**config.mk**
```make
export PLATFORM = ihp-sg13g2
export DESIGN_NAME = des_lr_sequencer
export DESIGN_NICKNAME = d
export VERILOG_FILES = /design/src/rtl/des_pkg.sv /design/src/rtl/des_round_iter_ctr.sv /design/src/rtl/des_lr_sequencer.sv
export SDC_FILE = /design/constraint.sdc
export NUM_CORES = 1
export LEC_CHECK = 0
export ABC_AREA = 0
export BUFFER_PORTS_ARGS = -buffer_cell sg13g2_buf_2
export CAP_MARGIN = 15
export CORE_MARGIN = 35
export CORE_UTILIZATION = 57
export CTS_CLUSTER_SIZE = 4
export DETAILED_ROUTE_END_ITERATION = 16
export PLACE_DENSITY = 0.88
export SKIP_CTS_REPAIR_TIMING = 1
export SLEW_MARGIN = 10
export SYNTH_ARGS = -nofsm -noshare
export SYNTH_HDL_FRONTEND = slang
export SYNTH_SLANG_ARGS = --single-unit
```
**constraint.sdc**
```tcl
create_clock -name CLK -period 2.78 [get_ports CLK]
set_input_delay 0.417 -clock CLK [delete_from_list [all_inputs] [get_ports CLK]]
set_output_delay 0.417 -clock CLK [all_outputs]
set_load 0.1 [all_outputs]
```
**src/rtl/des_pkg.sv**
```systemverilog
// Shared DES sequencing constants, FSM encoding and a counter-width helper
// for the L/R half-block sequencer and its round/iteration counter.
package des_pkg;

    localparam int DES_ROUNDS    = 16;
    localparam int DESCRYPT_ITER = 25;
    localparam int HALF_W        = 32;

    typedef enum logic {
        IDLE = 1'b0,
        RUN  = 1'b1
    } seq_state_e;

    // Counter width for a count range of n values; never narrower than one bit.
    function automatic int cnt_w(input int n);
        if (n > 1) begin
            return $clog2(n);
        end else begin
            return 1;
        end
    endfunction

endpackage

```
**src/rtl/des_round_iter_ctr.sv**
```systemverilog
// Latency / round / iteration counters for the DES round schedule, with the
// capture strobe (end of a round) and the last strobe (end of the candidate).
module des_round_iter_ctr
    import des_pkg::*;
#(
    parameter int ROUNDS     = DES_ROUNDS,
    parameter int ITERATIONS = DESCRYPT_ITER,
    parameter int RND_LAT    = 2
) (
    input  logic       clk_i,
    input  logic       rst_ni,
    input  logic       clear_i,
    input  logic       run_i,
    output logic       capture_o,
    output logic       last_o,
    output logic [3:0] rnd_idx_o
);

    localparam int LAT_W = cnt_w(RND_LAT + 1);
    localparam int IT_W  = cnt_w(ITERATIONS);

    logic [LAT_W-1:0] lat_q, lat_d;
    logic [3:0]       rnd_q, rnd_d;
    logic [IT_W-1:0]  it_q,  it_d;
    logic             lat_end_s;
    logic             rnd_end_s;
    logic             it_end_s;

    assign lat_end_s = (lat_q == LAT_W'(RND_LAT));
    assign rnd_end_s = (rnd_q == 4'(ROUNDS - 1));
    assign it_end_s  = (it_q  == IT_W'(ITERATIONS - 1));

    assign capture_o = run_i & lat_end_s;
    assign last_o    = run_i & lat_end_s & rnd_end_s & it_end_s;
    assign rnd_idx_o = rnd_q;

    // Next-count logic: lat_cnt wraps each round, rnd_cnt each pass, it_cnt each candidate.
    always_comb begin
        lat_d = lat_q;
        rnd_d = rnd_q;
        it_d  = it_q;
        if (clear_i) begin
            lat_d = '0;
            rnd_d = '0;
            it_d  = '0;
        end else if (run_i) begin
            if (lat_end_s) begin
                lat_d = '0;
                if (rnd_end_s) begin
                    rnd_d = '0;
                    if (it_end_s) begin
                        it_d = '0;
                    end else begin
                        it_d = it_q + IT_W'(1);
                    end
                end else begin
                    rnd_d = rnd_q + 4'd1;
                end
            end else begin
                lat_d = lat_q + LAT_W'(1);
            end
        end else begin
            lat_d = lat_q;
        end
    end

    // Counter registers with synchronous active-low reset.
    always_ff @(posedge clk_i) begin
        if (!rst_ni) begin
            lat_q <= '0;
            rnd_q <= '0;
            it_q  <= '0;
        end else begin
            lat_q <= lat_d;
            rnd_q <= rnd_d;
            it_q  <= it_d;
        end
    end

endmodule

```
**src/rtl/des_lr_sequencer.sv**
```systemverilog
// DES L/R half-block sequencer: runs ROUNDS x ITERATIONS Feistel rounds around an
// external f-function/XOR pipeline and emits the final preoutput with a DONE pulse.
module des_lr_sequencer
    import des_pkg::*;
#(
    parameter int ROUNDS     = DES_ROUNDS,
    parameter int ITERATIONS = DESCRYPT_ITER,
    parameter int RND_LAT    = 2
) (
    input  logic                  CLK,
    input  logic                  RST_N,
    input  logic                  START,
    input  logic [2*HALF_W-1:0]   BLOCK_IN,
    output logic [HALF_W-1:0]     R_OUT,
    output logic [HALF_W-1:0]     L_OUT,
    output logic [3:0]            ROUND_IDX,
    input  logic [HALF_W-1:0]     XOR_IN,
    output logic                  BUSY,
    output logic                  DONE,
    output logic [2*HALF_W-1:0]   BLOCK_OUT
);

    seq_state_e          state_q, state_d;
    logic [HALF_W-1:0]   l_q, l_d;
    logic [HALF_W-1:0]   r_q, r_d;
    logic [2*HALF_W-1:0] bo_q, bo_d;
    logic                busy_q, busy_d;
    logic                done_q, done_d;
    logic                accept_s;
    logic                run_s;
    logic                capture_s;
    logic                last_s;
    logic [3:0]          rnd_idx_s;

    assign accept_s = (state_q == IDLE) & START;
    assign run_s    = (state_q == RUN);

    des_round_iter_ctr #(
        .ROUNDS     (ROUNDS),
        .ITERATIONS (ITERATIONS),
        .RND_LAT    (RND_LAT)
    ) u_ctr (
        .clk_i     (CLK),
        .rst_ni    (RST_N),
        .clear_i   (accept_s),
        .run_i     (run_s),
        .capture_o (capture_s),
        .last_o    (last_s),
        .rnd_idx_o (rnd_idx_s)
    );

    // FSM next state and L/R datapath; the final round of a pass is not swapped.
    always_comb begin
        state_d = state_q;
        l_d     = l_q;
        r_d     = r_q;
        bo_d    = bo_q;
        done_d  = 1'b0;
        case (state_q)
            IDLE: begin
                if (START) begin
                    l_d     = BLOCK_IN[2*HALF_W-1:HALF_W];
                    r_d     = BLOCK_IN[HALF_W-1:0];
                    state_d = RUN;
                end else begin
                    state_d = IDLE;
                end
            end
            RUN: begin
                if (capture_s) begin
                    if (rnd_idx_s == 4'(ROUNDS - 1)) begin
                        l_d = XOR_IN;
                        if (last_s) begin
                            bo_d    = {XOR_IN, r_q};
                            done_d  = 1'b1;
                            state_d = IDLE;
                        end else begin
                            state_d = RUN;
                        end
                    end else begin
                        l_d = r_q;
                        r_d = XOR_IN;
                    end
                end else begin
                    state_d = RUN;
                end
            end
            default: begin
                state_d = IDLE;
            end
        endcase
        busy_d = (state_d == RUN);
    end

    // State, half-block and output registers with synchronous active-low reset.
    always_ff @(posedge CLK) begin
        if (!RST_N) begin
            state_q <= IDLE;
            l_q     <= '0;
            r_q     <= '0;
            bo_q    <= '0;
            busy_q  <= 1'b0;
            done_q  <= 1'b0;
        end else begin
            state_q <= state_d;
            l_q     <= l_d;
            r_q     <= r_d;
            bo_q    <= bo_d;
            busy_q  <= busy_d;
            done_q  <= done_d;
        end
    end

    assign L_OUT     = l_q;
    assign R_OUT     = r_q;
    assign ROUND_IDX = rnd_idx_s;
    assign BUSY      = busy_q;
    assign DONE      = done_q;
    assign BLOCK_OUT = bo_q;

endmodule

```
# Yosys cells after proc, flatten, opt, wreduce, memory -nomap -nowiden
# Cells that the tools add are included.
# totals
out_inout_bits	134
regBits	141
# classes
bitwise	6
n_addsub	3
reduce_logical	7
eq_ne	6
muxes	17
# ops
cell	n
32-bit two-way mux	6
32-bit one-hot mux with 2 select lines	2
4-bit AND reduction	2
3-bit AND reduction	2
5-bit by 1-bit adder with 5-bit output (second input constant)	1
5-bit == test (second input constant)	1
1-bit two-way mux	5
5-bit two-way mux	1
4-bit by 1-bit adder with 4-bit output (second input constant)	1
1-bit bitwise AND	4
4-bit == test (second input constant)	1
4-bit two-way mux	1
2-bit inequality test (second input constant)	2
2-bit AND reduction	2
2-bit by 1-bit adder with 2-bit output (second input constant)	1
2-bit == test (second input constant)	1
2-bit two-way mux	1
2-bit by 1-bit inequality test with 1-bit output (second input constant)	1
1-bit inverter	2
1-bit one-hot mux with 2 select lines	1
2-bit OR reduction	1

# Depth between registers and ports, before layout
# Gate-level depths: netlist of the first run.
# logic_depth
ltp_word	8
ltp_mapped	8

# Hierarchy
# A second synthesis of the first run with hierarchy kept.
# hier_totals
hier_cells	797
area_unflattened_um2	13513.7
# modules_own_cells
module	n_inst	cells_per_inst	area_per_inst_um2	seq_area_each_um2
des_lr_sequencer	1	736	12481.3	6368.5
des_round_iter_ctr	1	61	1032.4	538.9

# Least setup slack after synthesis of the first run
# OpenSTA, ideal clock, no wires.
# synth_timing
kind	reg2reg
startpoint	reg u_ctr.rnd_q[1], in the netlist u_ctr.rnd_idx_o[1]
endpoint	reg bo_q[43], in the netlist BLOCK_OUT[43]
required_time_ps	2654
setup_slack_ps	1355
arrival_time_ps	1299
path_stages_with_launch	9
cell_sequence	dfrbpq_1 > and4_1 > buf_2 > nand2b_1 > buf_1 > buf_4 > buf_4 > o21ai_1 > a21oi_1
# synth_via
elab_chain_cells	4
# synth_rtl
item	line_no	rtl
start: declaration	des_round_iter_ctr.sv:23	logic [3:0] rnd_q, rnd_d;
start signal: assignment	des_round_iter_ctr.sv:75	rnd_q <= rnd_d;
4-bit == test (*)	des_round_iter_ctr.sv:30, des_lr_sequencer.sv:71	
1-bit bitwise AND (2 in a row)	des_round_iter_ctr.sv:34	assign last_o = run_i & lat_end_s & rnd_end_s & it_end_s;
4-bit AND reduction (no source line) (*)	--	
end signal: assignment	des_lr_sequencer.sv:108	bo_q <= bo_d;
end: declaration	des_lr_sequencer.sv:26	logic [2*HALF_W-1:0] bo_q, bo_d;
# Mark *: on every way between the ends. The rest lies on a longest branch, timed or not.
# A chain may end at the register's enable or synchronous reset.

# Worst setup path in the final report of the first run
# layout_timing
startpoint	reg u_ctr.rnd_q[1], in the netlist u_ctr.rnd_idx_o[1]
endpoint	reg bo_q[21], in the netlist BLOCK_OUT[21]
# The elaborated chain is that of the path after synthesis.

==> key figures, run 1 <==
Outcome
  – Run status: finished, violations left
  – Failing checks: fanout limit

STA
  – Max Clock Skew: roughly 8.9 ps
  – Max Slew Vio Count: 0
  – Slew Limit Headroom: 0.829
  – RSZ-0062 raised after global routing: false
  – Least-Margin Pin Slew: between 400 and 500 ps
  – Final period utilization: 0.689
  – Endpoints failing setup: 0
  – Max-fanout violation count: 1
  – Final min period: 1920 ps
  – Final hold violation count: 0
  – F_max: between 0.5 and 0.6 GHz
  – Setup TNS: 0 ps
  – Final WS setup: approximately 860 ps

Clock tree
  – TritonCTS clock tree: done
  – H-tree depth: 5
  – Clock latency on the worst-skew pair: around 370 ps
  – Clock Path Buffers: 3
  – Clock root buffer: buf_8
  – CTS buffer count: 49
  – Clock sinks: 141
  – Clk slew on worst S/H paths: about 30 ps

Power
  – Total Power: slightly below 6 mW
  – Leak pwr: roughly 420 nW
  – Peak VDD IR: a little over 5000 uV
  – P per Cell Area: roughly 340 nW/um^2

Critical path
  – Crit path from: u_ctr.rnd_idx_o[1]
  – Startpoint types: flip-flop
  – CP Class: reg -> reg
  – Reg2Reg Setup Slack: about 860 ps
  – Crit end category: flip-flop
  – Worst EP arrival: 2160 ps
  – Reg-to-reg critical path startpoint: u_ctr.rnd_idx_o[1]
  – Cells on worst reg2reg path: 8
  – CP Max Fanout: 8
  – Critical Path End: BLOCK_OUT[21]
  – Worst-path cell chain: and4_1 -> buf_1 -> nand2b_1 -> buf_1 -> buf_1 -> buf_1 -> o21ai_1 -> a21oi_1
  – Critical Path RT: 3020 ps
  – Slowest CP cell: and4_1
  – Worst R2R End: BLOCK_OUT[21]
  – Crit-path most repeated cell: buf_1
  – Critical Path Max Stage Delay: about 320 ps

GRT
  – Metal2 global-route usage: 0.254
  – GRT Overall Usage: 0.0983
  – Largest net degree at the start of global routing: 17
  – Total gr overflow: 0
  – GR Layer Usage Metal3: 0.146
  – First-pass GRT wire length: around 54 mm
  – GRT busiest layer: Metal2
  – Initial antenna violation count: 0
  – Metal4 Usage GRT: 0.00453
  – Vias in the first global route: approximately 7200

Cells and area
  – Fillcell total: 913
  – Fin nets: between 1000 and 1500
  – Area delta synth->final: 35.6%
  – Antenna cells: 0
  – Fraction of layout cells with a size suffix above 1: 0.227
  – Area of the multi-input gates: 5360 sq um
  – Final instance area: 17800 sq um
  – FF+latch area: between 6000 and 7000 sq um

Synthesis
  – Yosys cell types: 26
  – XOR/XNOR share of the synthesized area: 0.00887
  – Mapped Area: about 13000 sq um
  – Share of synthesized cell area in and, or, nand and nor gates: 0.197
  – Sequential share of the synthesized area: 0.528
  – Largest family of logic cells by synthesized area: simple AND/OR/NAND/NOR gates
  – Syn_area_per_cell: roughly 17 sq um
  – Post-synthesis compound-gate area fraction: 0.159
  – Yosys warns: 1
  – Post-synthesis mux area share: 0.0443
  – Seq cells post-synth: ~140
  – Cell count after synthesis: approximately 790
  – Ys flop type: dfrbpq_1

Routing
  – DRT Pass-1 Iters: 5
  – Routed WL: about 37 mm
  – Routed Antenna Nets: 0
  – Wire length per cell: ~30 microns
  – Vias: a little over 7000
  – Number of remaining DRC errors: 0
  – Vias per cell: roughly 5.7
  – DR iter-0 viols: 531

Placed design
  – Number of port buffers: 232
  – Area after DPL: between 15000 and 20000 sq um
  – Pre-CTS WS: 926 ps
  – Post-DP HPWL: between 20 and 30 mm
  – Placer Congestion: 0.583

Floorplan
  – Core footprint: about 22000 sq um
  – Die area: between 40000 and 50000 sq um
  – Boundary Pins: roughly 230
  – Starting Density: 0.587
  – Tap cell count: 0
  – Die Ht: about 220 microns
  – Core Rows: 39
  – Die X: about 220 microns

Hold path
  – Type of the worst min-delay path: in -> reg

Flow run
  – Max-Cap Viols: 0
==> cells in the final DEF (no fill, tap or decap), types with 18 or more instances in the layout <==
cell type	count
tiehi	141
nand3_1	68
and2_1	32
nor2b_1	67
buf_1	103
dfrbpq_1	141
buf_8	33
nor3_1	38
a21oi_1	99
nor2_1	43
o21ai_1	129
nand2_1	36
inv_1	18
buf_2	233
mux2_1	32
==> power by group <==
part / switching (mW) / total [mW] / internal, mW
sequential: 0.0408 / 2.88 / 2.84
combinational: 0.433 / 0.597 / 0.164
clock: 0.753 / 2.47 / 1.72
total: 1.23 / 5.95 / 4.72
==> cell families (layout without fill, tap and decap cells) <==
logic type             Yosys count  in the layout
AND/OR/NAND/NOR                297            297
other                            1            141
AO/OA/AOI/OAI                  229            229
buffers and inverters           81            403
multiplexers                    32             32
XOR/XNOR                         8              8
flip-flops                     141            141
==> synth_stat cells (7+ instances only) <==
| cell type | n | area, sq um |
|---|---|---|
| nand3_1 | 68 | 617 |
| buf_8 | 10 | 236 |
| nand2_1 | 36 | 261 |
| mux2_1 | 32 | 581 |
| nor3_1 | 38 | 345 |
| and2_1 | 32 | 290 |
| nor2_1 | 43 | 312 |
| buf_2 | 23 | 209 |
| a21oi_1 | 99 | 898 |
| dfrbpq_1 | 141 | 6910 |
| o21ai_1 | 129 | 1170 |
| nor2b_1 | 67 | 608 |
| buf_1 | 38 | 276 |
| xnor2_1 | 7 | 102 |
==> final cells by class <==
type / instances / share of cell area
tie cells: 141 / 0.0576
multi-input cells: 566 / 0.302
clock inverters: 13 / 0.00399
repair buffers: 336 / 0.161
flip-flops and latches: 141 / 0.389
clock buffers: 49 / 0.0847
inverters: 5 / 0.00153
==> routing by layer <==
layer | part of all wire | wire, microns
Metal5 | 0 | 0
Metal2 | 0.54 | 20100
Metal3 | 0.42 | 15800
Metal4 | 0.040 | 1480
==> stage by stage <==
step                utilization  instances  hold slack (ps)
finish                    0.796       1251              241
global route              0.796       1251              210
CTS                       0.796       1251              218
detailed placement        0.726       1189              275
global placement          0.726       1189              271
floorplan                     -        929              289
==> how the worst min path moves through the flow <==
stage | to | depth (start not counted) | from | slack (ps)
floorplan | u_ctr.it_q[0] | 2 | u_ctr.it_q[0] | 290
global placement | L_OUT[18] | 2 | L_OUT[18] | 270
detailed placement | L_OUT[18] | 2 | L_OUT[18] | 270
CTS | BLOCK_OUT[56] | 3 | XOR_IN[24] | 220
global route | BLOCK_OUT[56] | 3 | XOR_IN[24] | 210
finish | BLOCK_OUT[56] | 3 | XOR_IN[24] | 240
==> registers in the layout, indices dropped and copies added, names as in the netlist <==
name / cells
u_ctr.it_q: 5
BLOCK_OUT: 64
u_ctr.rnd_idx_o: 4
DONE: 1
BUSY: 1
L_OUT: 32
u_ctr.lat_q: 2
R_OUT: 32
==> critical path: cells and delay by family, from the launching register on <==
family | cells | cell delay [ps]
AOI/OAI and AO/OA | 2 | 250
buffers and inverters | 4 | 790
DFF | 1 | 240
and+or+nand+nor | 2 | 510
(Power assumes the default switching activity.)
==> run 2, diff against run 1 <==
--- a/config.mk
+++ b/config.mk
@@ -5,14 +5,14 @@
 export SDC_FILE = /design/constraint.sdc
 export NUM_CORES = 1
 export LEC_CHECK = 0
-export ABC_AREA = 0
+export ABC_AREA = 1
 export BUFFER_PORTS_ARGS = -buffer_cell sg13g2_buf_2
 export CAP_MARGIN = 15
 export CORE_MARGIN = 35
-export CORE_UTILIZATION = 57
+export CORE_UTILIZATION = 49
 export CTS_CLUSTER_SIZE = 4
 export DETAILED_ROUTE_END_ITERATION = 16
-export PLACE_DENSITY = 0.88
+export PLACE_DENSITY = 0.79
 export SKIP_CTS_REPAIR_TIMING = 1
 export SLEW_MARGIN = 10
 export SYNTH_ARGS = -nofsm -noshare
==> constraint.sdc (replaced) <==
create_clock -name CLK -period 1.7 [get_ports CLK]
set_input_delay 0.255 -clock CLK [delete_from_list [all_inputs] [get_ports CLK]]
set_output_delay 0.255 -clock CLK [all_outputs]
set_load 0.1 [all_outputs]
==> run 2 against run 1 <==
The run still ends with fanout limit unresolved. Clock skew shrank 3.4 ps. Sequential power grew 63%. Non-clock buffer count shrank 3. Setup slack lost 760 ps. First-iteration DRC count shrank 27%. Register-to-register slack lost 680 ps. Wire length grew 3.5%. Core utilization shrank 13 points. Critical path depth shrank 5. Cell area grew 5.5%.
==> key figures, run 2 <==
Outcome
  – Run status: finished, violations left
  – Failing checks: fanout limit

STA
  – Max-fanout violation count: 1
  – F_max: roughly 0.63 GHz
  – Final period utilization: 0.939
  – Slew Limit Headroom: 0.879
  – Final hold violation count: 0
  – Endpoints failing setup: 0
  – Max Clock Skew: roughly 5.5 ps
  – RSZ-0062 raised after global routing: false
  – Final min period: 1600 ps
  – Max Slew Vio Count: 0
  – Setup TNS: 0 ps
  – Hold slack: approximately 96 ps
  – Least-Margin Pin Slew: just over 300 ps

Cells and area
  – Commonest non-fill, non-tap cell in the layout: buf_2
  – Fraction of layout cells with a size suffix above 1: 0.276
  – Max reg flops: between 60 and 70
  – Commonest non-fill, non-tap cells in the layout: 243 x buf_2, 229 x nand2_1, 141 x dfrbpq_1, 141 x tiehi, 131 x a21oi_1
  – Area delta synth->final: 32.7%
  – Fin nets: between 1500 and 2000
  – Non-Filler Instances: 1451
  – Fillcell total: 1482
  – Antenna cells: 0

Routing
  – DR iter-0 viols: ~400
  – Number of remaining DRC errors: 0
  – Routed Antenna Nets: 0
  – Routed WL: ~39 mm
  – Vias per cell: 5.13
  – Wire length per cell: around 27 microns
  – Vias: roughly 7400
  – DRT Pass-1 Iters: 4

GRT
  – First-pass GRT wire length: ~56 mm
  – GRT Overall Usage: 0.0878
  – Initial antenna violation count: 0
  – Vias in the first global route: 7500
  – Largest net degree at the start of global routing: 17
  – Total gr overflow: 0

Clock tree
  – Clock latency on the worst-skew pair: roughly 370 ps
  – CTS buffer count: slightly below 50
  – Clock root buffer: buf_8
  – Clk slew on worst S/H paths: approximately 30 ps
  – Clock sinks: 141
  – H-tree depth: 5
  – Clock Path Buffers: 3
  – TritonCTS clock tree: done

Critical path
  – Reg-to-reg critical path startpoint: BUSY
  – Cells on worst reg2reg path: 7
  – Crit path from: BUSY
  – Buffers plus inverters on the worst setup path: 3
  – CP top delay family: buffers and inverters
  – Critical Path RT: 1440 ps
  – Crit-path most repeated cell: buf_1
  – CP Class: reg -> out
  – Crit end category: primary output
  – Critical Path Max Stage Delay: 250 ps
  – CP Depth: 3
  – Startpoint types: flip-flop
  – Reg2Reg Setup Slack: roughly 180 ps
  – Worst-path cell chain: buf_1 -> buf_1 -> buf_4
  – Critical Path End: BUSY
  – CP Max Fanout: 8
  – Slowest CP cell: dfrbpq_1
  – Worst R2R End: L_OUT[24]
  – Worst EP arrival: roughly 1300 ps

Power
  – Leak pwr: roughly 700 nW
  – P per Cell Area: between 500 and 600 nW/um^2
  – Total Power: roughly 10 mW
  – Peak VDD IR: 11000 uV

Flow run
  – Max-Cap Viols: 0

Floorplan
  – Core footprint: about 28000 sq um
  – Boundary Pins: 233
  – Starting Density: 0.501
  – Die X: about 240 microns
  – Die Ht: between 200 and 250 microns
  – Die area: 57500 sq um
  – Core Rows: 44
  – Tap cell count: 0

Placed design
  – Post-Place Cells: approximately 1400
  – Number of port buffers: between 200 and 250
  – Post-DP HPWL: roughly 32 mm
  – Placer Congestion: between 0.5 and 0.6

Synthesis
  – Top post-synthesis cells by area: dfrbpq_1 49%, nand2_1 12%, a21oi_1 8.4%
  – Top-count cell post-synth: nand2_1
  – Seq cells post-synth: around 140
  – Post-synthesis mux area share: 0
  – Yosys warns: 1
  – Mapped Area: ~14000 sq um
  – Yosys cell types: 22
  – Cell count after synthesis: around 980
  – Synth area leader: dfrbpq_1
  – Top cells by count, synth: 230 x nand2_1, 141 x dfrbpq_1, 131 x a21oi_1, 117 x nor2_1, 75 x inv_1
  – Share of synthesized cell area in and, or, nand and nor gates: 0.312
  – XOR/XNOR share of the synthesized area: 0.00206
  – Sequential share of the synthesized area: 0.489
  – Ys flop type: dfrbpq_1
  – Yosys top cell area share: 0.489
  – Post-synthesis compound-gate area fraction: 0.105
  – Syn_area_per_cell: 14.4 sq um
  – Largest family of logic cells by synthesized area: simple AND/OR/NAND/NOR gates

Hold path
  – Type of the worst min-delay path: in -> reg
## run 2: routing by layer
layer / vias up / GRT usage / routed length (microns)
Metal3: 186 / 0.137 / 16700
Metal5: - / 0 / 22
Metal4: 4 / 0.000740 / 1260
Metal1: 3941 / - / -
Metal2: 3318 / 0.221 / 20600
## run 2: how the worst min path moves through the flow
stage                        from            end  slack [ps]  cells after the start
finish                      RST_N      R_OUT[25]         100                      3
global route                RST_N      R_OUT[25]          70                      3
CTS                         RST_N      R_OUT[25]          70                      3
detailed placement   BLOCK_OUT[0]   BLOCK_OUT[0]         300                      2
global placement    u_ctr.it_q[1]  u_ctr.it_q[1]         290                      2
floorplan           u_ctr.it_q[1]  u_ctr.it_q[1]         270                      2
## run 2: power breakdown
group          internal, mW  total [mW]  switching (mW)
clock network          2.81        4.03            1.22
registers              4.66        4.70          0.0452
logic                 0.313        1.22           0.903
total                  7.78        9.95            2.17
## run 2: cell type report
cell class                      count  area, sq um  area share
Sequential cell                   141         6910       0.369
Multi-Input combinational cell    699         5920       0.316
Timing Repair Buffer              333         2900       0.155
Clock buffer                       49         1500      0.0803
Tie cell                          141         1020      0.0546
Inverter                           75          408      0.0218
Clock inverter                     13         70.8     0.00378
## run 2: worst min-delay path: stages
cell and delay, ps:
buf_2 100, nand2_1 50, nor2_1 30
## run 2: per-stage QoR
stage / instance area, sq um / util / setup WS [ps]
detailed placement: 17100 / 0.608 / 143
finish: 18700 / 0.665 / 104
CTS: 18700 / 0.664 / 27.5
floorplan: 15100 / - / 239
global placement: 17100 / 0.608 / 254
global route: 18700 / 0.665 / 3.36
## run 2: cells by family (layout without fill, tap and decap cells)
kind of cell	Yosys count	count (layout)
other	1	141
DFF	141	141
buffers and inverters	141	470
and+or+nand+nor	533	533
xor gates and xnor gates	2	2
AOI/OAI and AO/OA	164	164
==> run 3, diff against run 2 <==
--- a/config.mk
+++ b/config.mk
@@ -9,10 +9,10 @@
 export BUFFER_PORTS_ARGS = -buffer_cell sg13g2_buf_2
 export CAP_MARGIN = 15
 export CORE_MARGIN = 35
-export CORE_UTILIZATION = 49
+export CORE_UTILIZATION = 54
 export CTS_CLUSTER_SIZE = 4
 export DETAILED_ROUTE_END_ITERATION = 16
-export PLACE_DENSITY = 0.79
+export PLACE_DENSITY = 0.82
 export SKIP_CTS_REPAIR_TIMING = 1
 export SLEW_MARGIN = 10
 export SYNTH_ARGS = -nofsm -noshare
==> constraint.sdc (replaced) <==
create_clock -name CLK -period 1.65 [get_ports CLK]
set_input_delay 0.2475 -clock CLK [delete_from_list [all_inputs] [get_ports CLK]]
set_output_delay 0.2475 -clock CLK [all_outputs]
set_load 0.1 [all_outputs]
==> run 3 against run 2 <==
Flip-flop and latch count unchanged. Die area decreased by 6.6%. Sequential power increased by 3%. Highest routed layer is now Metal4. First-iteration DRC count increased by 11%. Core utilization increased by 6.8 points. Critical path depth unchanged. The flow still finishes with violations (fanout limit).
==> key figures, run 3 (same netlist as run 2, synthesis figures left out) <==
Floorplan
  – Boundary Pins: between 200 and 250
  – Die X: 232 microns
  – Starting Density: 0.551
  – Die area: between 50000 and 60000 sq um
  – Core footprint: roughly 26000 sq um
  – Core Rows: between 40 and 50
  – Die Ht: 232 microns
  – Tap cell count: 0

Routing
  – Number of remaining DRC errors: 0
  – DR iter-0 viols: 433
  – Vias: 7445
  – WL Metal3: approximately 16 mm
  – Routed Metal4 length: 1.34 mm
  – DRT Pass-1 Iters: 4
  – Wire length on Metal2: ~21 mm
  – Vias per cell: between 5 and 6
  – Routed Antenna Nets: 0
  – Routed WL: approximately 38 mm
  – Wire length per cell: 26.3 microns

Hold path
  – Hold path cells: 3
  – Hold_sp: BLOCK_IN[49]
  – Type of the worst min-delay path: in -> reg
  – Hold EP: L_OUT[17]

Critical path
  – CP Max Fanout: 8
  – Reg2Reg Setup Slack: between 150 and 200 ps
  – Critical Path Max Stage Delay: 260 ps
  – Reg-to-reg critical path startpoint: u_ctr.rnd_idx_o[0]
  – Slowest CP cell: buf_2
  – Startpoint types: flip-flop
  – Critical Path RT: 1400 ps
  – Crit-path most repeated cell: buf_1
  – Cells on worst reg2reg path: 9
  – Crit end category: primary output
  – Worst EP arrival: 1270 ps
  – Worst-path cell chain: buf_1 -> buf_1 -> buf_2
  – Buffers plus inverters on the worst setup path: 3
  – Worst R2R End: L_OUT[9]
  – CP Depth: 3
  – CP top delay family: buffers and inverters
  – CP Class: reg -> out

Clock tree
  – Clk slew on worst S/H paths: roughly 20 ps
  – CTS buffer count: between 40 and 50
  – TritonCTS clock tree: done
  – Clock Path Buffers: 3
  – H-tree depth: 5
  – Clock root buffer: buf_8
  – Clock latency on the worst-skew pair: 370 ps
  – Clock sinks: around 140

STA
  – Max Slew Vio Count: 0
  – Final period utilization: 0.922
  – RSZ-0062 raised after global routing: false
  – Final WS setup: roughly 130 ps
  – Endpoints failing setup: 0
  – Least-Margin Pin Slew: between 200 and 250 ps
  – Final min period: roughly 1500 ps
  – Hold slack: between 100 and 150 ps
  – Slew Limit Headroom: 0.902
  – Final hold violation count: 0
  – Max-fanout violation count: 1
  – F_max: ~0.66 GHz
  – Max Clock Skew: 6.50 ps
  – Setup TNS: 0 ps

Placed design
  – Placer Congestion: approximately 0.57
  – Post-DP HPWL: 31.3 mm
  – Number of port buffers: approximately 230
  – Pre-CTS WS: 153 ps

Cells and area
  – Area delta synth->final: 32.8%
  – Fin nets: around 1500
  – Commonest non-fill, non-tap cell in the layout: buf_2
  – Antenna cells: 0
  – Max reg flops: 64
  – Fraction of layout cells with a size suffix above 1: 0.279
  – Commonest non-fill, non-tap cells in the layout: 243 x buf_2, 229 x nand2_1, 141 x dfrbpq_1, 141 x tiehi, 131 x a21oi_1

Power
  – Leak pwr: around 550 nW
  – P per Cell Area: around 550 nW/um^2
  – Total Power: around 10 mW
  – Peak VDD IR: roughly 13000 uV

Outcome
  – Run status: finished, violations left
  – Failing checks: fanout limit

GRT
  – Initial antenna violation count: 0
  – Total gr overflow: 0
  – GRT Overall Usage: 0.0914
  – First-pass GRT wire length: approximately 56 mm
  – Vias in the first global route: between 7000 and 8000
  – Largest net degree at the start of global routing: 17

Flow run
  – Max-Cap Viols: 0
==> run 3: report_power, final <==
group	switching [mW]	internal [mW]	total, mW
clock	1.26	2.89	4.16
combinational	0.930	0.324	1.25
sequential	0.0485	4.80	4.85
total	2.24	8.02	10.3
==> run 3: tightest hold or removal path: stages <==
cell and delay, ps:
buf_2 60, a21oi_1 70, a21oi_1 60
==> run 3: final cells by class <==
cell class / instances / area, sq um
clock buffers: 49 / 1500
clock inverters: 13 / 70.8
fillers: 1261 / 6850
inverters: 75 / 408
multi-input cells: 699 / 5920
flip-flops and latches: 141 / 6910
tie cells: 141 / 1020
repair buffers: 329 / 2920
==> run 3: how the worst max path moves through the flow <==
stage,slack [ps],start,end
floorplan,190,BUSY,BLOCK_OUT[32]
global route,10,u_ctr.rnd_idx_o[0],L_OUT[9]
finish,130,BUSY,BUSY
global placement,220,u_ctr.rnd_idx_o[0],L_OUT[14]
CTS,120,BUSY,BUSY
detailed placement,150,u_ctr.rnd_idx_o[0],L_OUT[9]
==> run 3: metal layers <==
metal / share of wire / GRT usage / vias up
Metal5: 0 / 0 / -
Metal4: 0.035 / 0.000790 / 0
Metal3: 0.42 / 0.138 / 173
Metal2: 0.54 / 0.237 / 3341
Metal1: - / - / 3931
==> run 3: metrics by stage <==
step / std cells / instance area [sq um] / utilization
floorplan: 1122 / 15100 / -
global route: 1447 / 18800 / 0.732
detailed placement: 1385 / 17200 / 0.671
finish: 1447 / 18800 / 0.732
global placement: 1385 / 17200 / 0.671
CTS: 1447 / 18700 / 0.732
